--- src/rtl/shared_reg_arb_pkg.sv ---
// Shared definitions for the shared-register round-robin arbiter.
// State encoding and constant-function helpers for width derivation.
package shared_reg_arb_pkg;

    localparam logic ST_IDLE = 1'b0;
    localparam logic ST_OWN  = 1'b1;

    // Ceiling log2; clog2(1) == 0.
    function automatic int clog2(input int value);
        int r;
        int v;
        r = 0;
        v = value - 1;
        while (v > 0) begin
            r = r + 1;
            v = v >> 1;
        end
        return r;
    endfunction

    // Index width for n requesters, never narrower than one bit.
    function automatic int idx_width(input int n);
        return (clog2(n) < 1) ? 1 : clog2(n);
    endfunction

endpackage

--- src/rtl/shared_reg_arbiter_rr_pick.sv ---
// Combinational round-robin picker: first set request bit scanning from
// i_ptr upward with wrap-around. Produces the winner index and one-hot form.
module rr_pick
    import shared_reg_arb_pkg::*;
#(
    parameter int NUM_REQ = 4,
    parameter int IDX_W   = idx_width(NUM_REQ)
) (
    input  logic [NUM_REQ-1:0] i_req,
    input  logic [IDX_W-1:0]   i_ptr,
    output logic               o_any,
    output logic [IDX_W-1:0]   o_winner,
    output logic [NUM_REQ-1:0] o_onehot
);

    logic [IDX_W-1:0] w_idx;

    // Scan from the farthest position back to ptr so the nearest set bit wins last.
    always_comb begin
        o_any    = 1'b0;
        o_winner = '0;
        o_onehot = '0;
        w_idx    = '0;
        for (int i = NUM_REQ - 1; i >= 0; i--) begin
            w_idx = IDX_W'((int'(i_ptr) + i) % NUM_REQ);
            if (i_req[w_idx]) begin
                o_any    = 1'b1;
                o_winner = w_idx;
            end
        end
        if (o_any) begin
            o_onehot = NUM_REQ'(1) << o_winner;
        end
    end

endmodule

--- src/rtl/shared_reg_arbiter.sv ---
// Round-robin arbiter sharing one hold/load data register among NUM_REQ
// requesters. A grant lasts at most MAX_HOLD loads and is always followed
// by one idle cycle. Optional build macro SHARED_REG_ARB_LOCK_EN adds a
// lock input that lets the current owner keep the register past MAX_HOLD.
//
// Request/grant protocol: req[i] is a level; a requester owns the register
// while gnt[i] is high and every edge on which it still holds req[i] loads
// data[i] into q (q_upd pulses the cycle after). Dropping req releases.
module shared_reg_arbiter
    import shared_reg_arb_pkg::*;
#(
    parameter int NUM_REQ  = 4,
    parameter int DATA_W   = 8,
    parameter int MAX_HOLD = 4,
    localparam int IDX_W   = idx_width(NUM_REQ)
) (
    input  logic                      clk,
    input  logic                      rst_n,
`ifdef SHARED_REG_ARB_LOCK_EN
    input  logic                      lock,
`endif
    input  logic [NUM_REQ-1:0]        req,
    input  logic [NUM_REQ*DATA_W-1:0] data,
    output logic [NUM_REQ-1:0]        gnt,
    output logic [IDX_W-1:0]          owner,
    output logic [DATA_W-1:0]         q,
    output logic                      q_upd,
    output logic                      o_dbg_state
);

    localparam int                CNT_W   = clog2(MAX_HOLD + 1);
    localparam logic [CNT_W-1:0]  CNT_MAX = CNT_W'(MAX_HOLD);

    logic                r_state, w_state_nxt;
    logic [IDX_W-1:0]    r_ptr, w_ptr_nxt;
    logic [IDX_W-1:0]    r_owner, w_owner_nxt;
    logic [CNT_W-1:0]    r_cnt, w_cnt_nxt;
    logic [NUM_REQ-1:0]  r_gnt, w_gnt_nxt;
    logic [DATA_W-1:0]   r_q, w_q_nxt;
    logic                r_q_upd, w_q_upd_nxt;

    logic                w_any;
    logic [IDX_W-1:0]    w_winner;
    logic [NUM_REQ-1:0]  w_onehot;
    logic                w_req_own;
    logic [DATA_W-1:0]   w_owner_data;
    logic                w_cap;
    logic                w_load;
    logic                w_release;
    logic [IDX_W-1:0]    w_ptr_after;

    rr_pick #(
        .NUM_REQ (NUM_REQ),
        .IDX_W   (IDX_W)
    ) u_pick (
        .i_req    (req),
        .i_ptr    (r_ptr),
        .o_any    (w_any),
        .o_winner (w_winner),
        .o_onehot (w_onehot)
    );

    assign w_req_own    = req[r_owner];
    assign w_owner_data = data[int'(r_owner) * DATA_W +: DATA_W];
    assign w_ptr_after  = IDX_W'((int'(r_owner) + 1) % NUM_REQ);

`ifdef SHARED_REG_ARB_LOCK_EN
    // While locked the hold cap is ignored; once unlocked, a full count releases.
    assign w_cap = lock ? 1'b0 : ((r_cnt == CNT_MAX) || (r_cnt + 1'b1 == CNT_MAX));
`else
    assign w_cap = (r_cnt + 1'b1 == CNT_MAX);
`endif

    assign w_load    = (r_state == ST_OWN) && w_req_own;
    assign w_release = (r_state == ST_OWN) && (!w_req_own || w_cap);

    assign gnt         = r_gnt;
    assign owner       = r_owner;
    assign q           = r_q;
    assign q_upd       = r_q_upd;
    assign o_dbg_state = r_state;

    // State register plus the registered datapath; reset aborts any grant.
    always_ff @(posedge clk or negedge rst_n) begin
        if (!rst_n) begin
            r_state <= ST_IDLE;
            r_ptr   <= '0;
            r_owner <= '0;
            r_cnt   <= '0;
            r_gnt   <= '0;
            r_q     <= '0;
            r_q_upd <= 1'b0;
        end else begin
            r_state <= w_state_nxt;
            r_ptr   <= w_ptr_nxt;
            r_owner <= w_owner_nxt;
            r_cnt   <= w_cnt_nxt;
            r_gnt   <= w_gnt_nxt;
            r_q     <= w_q_nxt;
            r_q_upd <= w_q_upd_nxt;
        end
    end

    // Next state: grant on any request in IDLE, return to IDLE on release.
    always_comb begin
        w_state_nxt = r_state;
        case (r_state)
            ST_IDLE: if (w_any)     w_state_nxt = ST_OWN;
            ST_OWN:  if (w_release) w_state_nxt = ST_IDLE;
            default:                w_state_nxt = ST_IDLE;
        endcase
    end

    // Next outputs and datapath: grant capture, loads, counting and release.
    always_comb begin
        w_ptr_nxt   = r_ptr;
        w_owner_nxt = r_owner;
        w_cnt_nxt   = r_cnt;
        w_gnt_nxt   = r_gnt;
        w_q_nxt     = r_q;
        w_q_upd_nxt = 1'b0;
        if ((r_state == ST_IDLE) && w_any) begin
            w_owner_nxt = w_winner;
            w_gnt_nxt   = w_onehot;
            w_cnt_nxt   = '0;
        end
        if (w_load) begin
            w_q_nxt     = w_owner_data;
            w_q_upd_nxt = 1'b1;
            w_cnt_nxt   = (r_cnt == CNT_MAX) ? r_cnt : r_cnt + 1'b1;
        end
        if (w_release) begin
            w_gnt_nxt = '0;
            w_ptr_nxt = w_ptr_after;
        end
    end

endmodule

--- config.mk ---
export PLATFORM = asap7
export DESIGN_NAME = shared_reg_arbiter
export DESIGN_NICKNAME = d
export VERILOG_FILES = /design/src/rtl/shared_reg_arb_pkg.sv /design/src/rtl/shared_reg_arbiter_rr_pick.sv /design/src/rtl/shared_reg_arbiter.sv
export SDC_FILE = /design/constraint.sdc
export NUM_CORES = 1
export LEC_CHECK = 0
export BUFFER_PORTS_ARGS = -buffer_cell BUFx2_ASAP7_75t_R
export CAP_MARGIN = 0
export CORE_MARGIN = 1.5
export CORE_UTILIZATION = 35
export CORNER = TC
export CTS_CLUSTER_SIZE = 12
export DETAILED_ROUTE_END_ITERATION = 8
export SETUP_SLACK_MARGIN = 30.0
export SYNTH_ARGS = -nofsm -noshare
export SYNTH_HDL_FRONTEND = slang
export SYNTH_SLANG_ARGS = --single-unit
--- constraint.sdc ---
# times in ps, capacitances in fF
create_clock -name clk -period 610 [get_ports clk]
set_clock_uncertainty 20 [all_clocks]
set_input_delay 30.5 -clock clk [delete_from_list [all_inputs] [get_ports clk]]
set_output_delay 30.5 -clock clk [all_outputs]
set_load 5 [all_outputs]
Word-level counts from Yosys, hierarchy flattened:

Index checks and enable logic that the tools add are counted.

* register bits after elaboration: 21
* bits in latches: 0
* bits in writable memories: 0
* ROM bits: 0
* word-level logic and storage cells: 59
* memories kept: 0

* add/sub/neg operators: 5
* multiply operators: 0
* divide/modulo/power cells: 0
* $lt $le $gt $ge: 5
* equal/unequal tests: 3
* shift operators: 2
* mux-type cells: 28
* bitwise operators: 1
* reductions and logical operators: 8

Operator list (count)
* $shiftx A32 B6 Y8: 1
* $lt A2 B3 Y1 const B: 5
* $mux W1: 12
* $mux W4: 3
* $bmux W1 S2: 5
* $mux W3: 3
* $mux W2: 4
* $eq A3 B3 Y1 const B: 2
* $add A2 B1 Y2 const B: 2
* $add A2 B2 Y2 const B: 2
* $reduce_bool A2 Y1: 2
* $shl A1 B2 Y4 const A: 1
* $add A3 B1 Y3 const B: 1
* $logic_and A1 B1 Y1: 3
* $ne A2 B2 Y1 const B: 1
* $pmux W1 S2: 1
* $reduce_and A2 Y1: 1
* $logic_not A1 Y1: 1
* $logic_or A1 B1 Y1: 1
* $not A1 Y1: 1

Depth between registers and ports, before layout:

* depth in word-level cells: 11
* depth in mapped cells: 8
* gate-level depth less buffers: 6

Cells and area by module:

From an unflattened synthesis, not the netlist that was laid out.

* cell total of the unflattened synthesis: 198
* area, all modules: 23.663 um2

By module, submodules not included
* shared_reg_arbiter: instances 1, cells each 165, area each 20.077 um2
* rr_pick: instances 1, cells each 33, area each 3.587 um2

Worst setup path after synthesis:

OpenSTA, ideal clock, no wires.

* path kind: register to register
* start point: reg r_state (netlist: o_dbg_state)
* end point: reg r_q[0] (netlist: q[0])
* arrival time: 279.7 ps
* required time: 581.3 ps
* slack: 301.6 ps
* stages on the path, launching flop included: 8
* clock period less this slack: 308.4 ps
* cells stage by stage: DFFASRHQNx1 -> INVx1 -> AND2x2 -> AOI22x1 -> INVx4 -> BUFx12f -> OA211x2 -> AO21x2

* longest elaborated chain between the ends: 1

Ends and longest elaborated chain
* start, declared: RTL line shared_reg_arbiter.sv:34 `logic r_state, w_state_nxt;`
* start signal, assigned: RTL line shared_reg_arbiter.sv:94 `r_state <= w_state_nxt;`
* $logic_and A1 B1 Y1: RTL line shared_reg_arbiter.sv:74 `assign w_load = (r_state == ST_OWN) && w_req_own;`
* via w_load: RTL line shared_reg_arbiter.sv:48 `logic w_load;`
* end signal, assigned: RTL line shared_reg_arbiter.sv:99 `r_q <= w_q_nxt;`
* end, declared: RTL line shared_reg_arbiter.sv:39 `logic [DATA_W-1:0] r_q, w_q_nxt;`

The timed path passes the listed nets, and every way through them passes these cells.
A chain may end at the register's enable or synchronous reset.

Worst setup path after layout:

* start point: reg r_owner[1] (netlist: owner[1])
* end point: reg r_q[0] (netlist: q[0])

* longest elaborated chain between the ends: 3
* elaborated cells on any way between the ends: 4

Ends and longest elaborated chain
* start, declared: RTL line shared_reg_arbiter.sv:36 `logic [IDX_W-1:0] r_owner, w_owner_nxt;`
* start signal, assigned: RTL line shared_reg_arbiter.sv:96 `r_owner <= w_owner_nxt;`
* branches (longest 3 deep; another with $shiftx A32 B6 Y8)

Parallel ways; which one is timed is not known. The select of a mux whose other input is x is not followed.

==> results.yml <==
critical_path:
  end_kind: "register"
  reg2reg_from: "owner[1]$_DFFE_PN0P_"
  reg2reg_to: "q[0]$_DFFE_PN0P_"
  critPathTopFamily: "compound AO/OA/AOI/OAI gates"
  cp.arrival_ps: 445
  worstPathRequired_ps: 634
  critPathMaxStageDelay_ps: 115
  start_kind: "register"
  critPathBufInv: 2
  cp_cell_sequence: "INVx1 > AO21x2 > AOI22x1 > INVx4 > OA211x2 > AO21x2"
  crit_top_cell: "AO21x2"
  cp_num_cells: 6
  crit_fanout: 20
  r2r_cells: 6
  cp_slowest_cell: "DFFASRHQNx1"
  crit_type: "register to register"
  reg2reg_slack_ps: 188
pwr:
  power_mw: 0.290
  ir_drop_uv: 1890
  leakage_nw: 17.8
  cellPowerDensity_nw_per_um2: 11000
routing:
  firstDrtPassIters: 3
  drt-initial-drc-count: 31
  routed-wl-m4_um: 52
  ant_nets: 0
  wl_m3_um: 212
  viasPerCell: 5.66
  drt-total-wl_um: 460
  vias: 1624
  wl_per_cell_um: 1.60
  drc_errors: 0
  m2_length_um: 166
synth:
  ys_ff_latch: 21
  synth-adder-area-share_pct: 0
  netlist_area_um2: 20.3
  yosysWarningCount: 1
  synth_xor_area_share_pct: 0.791
  synth-compound-area-share_pct: 29.1
  seq_area_frac_synth_pct: 39.3
  synth-simple-area-share_pct: 21.7
  syn_area_per_cell_um2: 0.128
  synth_comb_area_leader: "compound AO/OA/AOI/OAI gates"
  synth_cells: 158
  synth_flop_cell: "DFFASRHQNx1"
  synth-async-reset-ratio_pct: 100
  yosysUniqueCellTypes: 26
min_path:
  whs_endpoint: "gnt[1]$_DFFE_PN0P_"
  min_from: "req[1]"
  holdCritPathClass: "primary input to register"
  min_delay_path_depth: 4
cts:
  cts_buffer_depth: 2
  cts_buffers: 3
  cts-resized-gates: 0
  cts_sinks: 21
  clk_pin_slew_ps: 36
  tritoncts: "built"
  htree_num_levels: 1
  clk_latency_ps: 47
  ctsRootBufferMaster: "BUFx2"
place:
  port_buffers: 53
  dpl_worst_slack_ps: 186
  placed_area_um2: 25.9
  dp.cells: 279
  gp_congestion: 0.509
  dp.final_hpwl_um: 377
layout:
  multi_input_area_um2: 10.5
  final_area_um2: 26.4
  antenna_cells: 0
  instances_no_fill: 287
  fillers: 328
  utilization_pct: 48.0
  layout.nets: 272
  ff_latch_area_um2: 7.96
  syn2layout_area_growth_pct: 30.5
  drive_above_1_share_pct: 51.1
die:
  io-pin-count: 54
  start_util_pct: 36.8
  rows: 27
  die_y_um: 10.6
  die-area_um2: 113
  die_x_um: 10.6
  core_um2: 55.1
global_route:
  grt_pass1_vias: 1562
  overflow: 0
  grt_pass1_wl_um: 732
  grt_max_degree: 22
  grt_usage_pct: 5.05
outcome:
  outcome: "finished, final reports clean"
timing:
  rsz0062_at_grt: "no"
  setup_slack_ps: 188
  fmax_ghz: 2.37
  fin_tns_setup_ps: 0
  worst_pin_slew_ps: 135
  finalHoldViolations: 0
  drv_slew: 0
  post-route-min-period_ps: 422
  finalSetupViolations: 0
  timing.hold.ws_ps: 7.65
  period_share_pct: 69.1
  maxSlewHeadroom_pct: 57.7
flow_run:
  maxCapViolations: 0
## synthesized netlist by cell type, types with 2 or more instances
cell type	count	share of area [%]
AND2x2	26	11
AND3x1	3	1.3
AO21x1	24	10
AO21x2	7	3.5
AO221x1	3	2.2
AO32x1	2	1.2
AOI21x1	2	1.2
BUFx2	3	1.1
DFFASRHQNx1	21	39
INVx1	23	5.0
NAND2x1	6	2.6
NOR2x1	4	1.7
OA211x2	9	5.2
OA21x2	3	1.5
OAI22x1	2	1.4
OR2x2	9	3.9
OR4x1	2	1.0
## flip-flops by register name (all words and copies together) (netlist names)
register and count:
q_upd 1, gnt 4, owner 2, r_ptr 2, o_dbg_state 1, r_cnt 3, q 8
## area by class of cell
type	instances	area share, %
Multi-Input combinational cell	106	39.5
Timing Repair Buffer	57	15.7
Sequential cell	21	30.1
Tap cell	54	5.95
Tie cell	21	3.47
Clock buffer	4	1.10
Inverter	24	4.13
## routing by layer
layer,part of all wire (%),track usage (%),up-vias
M5,6.5,2.35,0
M4,11,2.60,31
M3,46,9.57,102
M7,0,0,-
M2,36,10.3,833
M6,0,0,0
M1,-,-,658
## worst max-delay path by stage
stage,start,endpoint,slack [ps]
after floorplan,o_dbg_state$_DFF_PN0_,q[0]$_DFFE_PN0P_,302
after global placement,owner[1]$_DFFE_PN0P_,q[1]$_DFFE_PN0P_,195
after detailed placement,owner[1]$_DFFE_PN0P_,q[0]$_DFFE_PN0P_,186
after CTS,owner[1]$_DFFE_PN0P_,q[0]$_DFFE_PN0P_,180
after global routing,owner[1]$_DFFE_PN0P_,q[0]$_DFFE_PN0P_,163
final,owner[1]$_DFFE_PN0P_,q[0]$_DFFE_PN0P_,188
## kinds of logic after synthesis
group	after synthesis
simple gates	50
other cells	1
compound gates	55
xor+xnor	1
buf+inv	30
flops	21
## cells in the final DEF (no fill, tap or decap)
cell | Yosys | final
OR4x1 | 2 | 2
AO32x1 | 2 | 2
AO21x2 | 7 | 7
XOR2x2 | 1 | 1
TIEHIx1 | 1 | 21
OA221x2 | 1 | 1
OA211x2 | 9 | 9
DFFASRHQNx1 | 21 | 21
AND2x2 | 26 | 26
OA22x2 | 1 | 1
AO21x1 | 24 | 24
OA21x2 | 3 | 3
AO221x1 | 3 | 3
AND3x1 | 3 | 3
AOI22x1 | 1 | 1
OR2x2 | 9 | 9
OAI22x1 | 2 | 2
AOI21x1 | 2 | 2
INVx1 | 23 | 23
INVx4 | 1 | 1
BUFx2 | 3 | 61
NOR2x1 | 4 | 4
NAND2x1 | 6 | 6
## timing repair
item | in CTS | in global routing
hold buffers | 4 | 0
hold endpoints to repair | 23 | 0
setup buffers | 0 | 0
## worst register-to-register path, stage by stage (launching register included)
cell,delay [ps]
DFFASRHQNx1,115
INVx1,85
AO21x2,53
AOI22x1,46
INVx4,28
OA211x2,46
AO21x2,25
## power by group
group	internal [mW]	total, mW	switching (mW)
clock network	0.00671	0.0189	0.0121
registers	0.0661	0.0857	0.0195
logic	0.0907	0.185	0.0945
total	0.164	0.290	0.126
(Power assumes the default switching activity.)
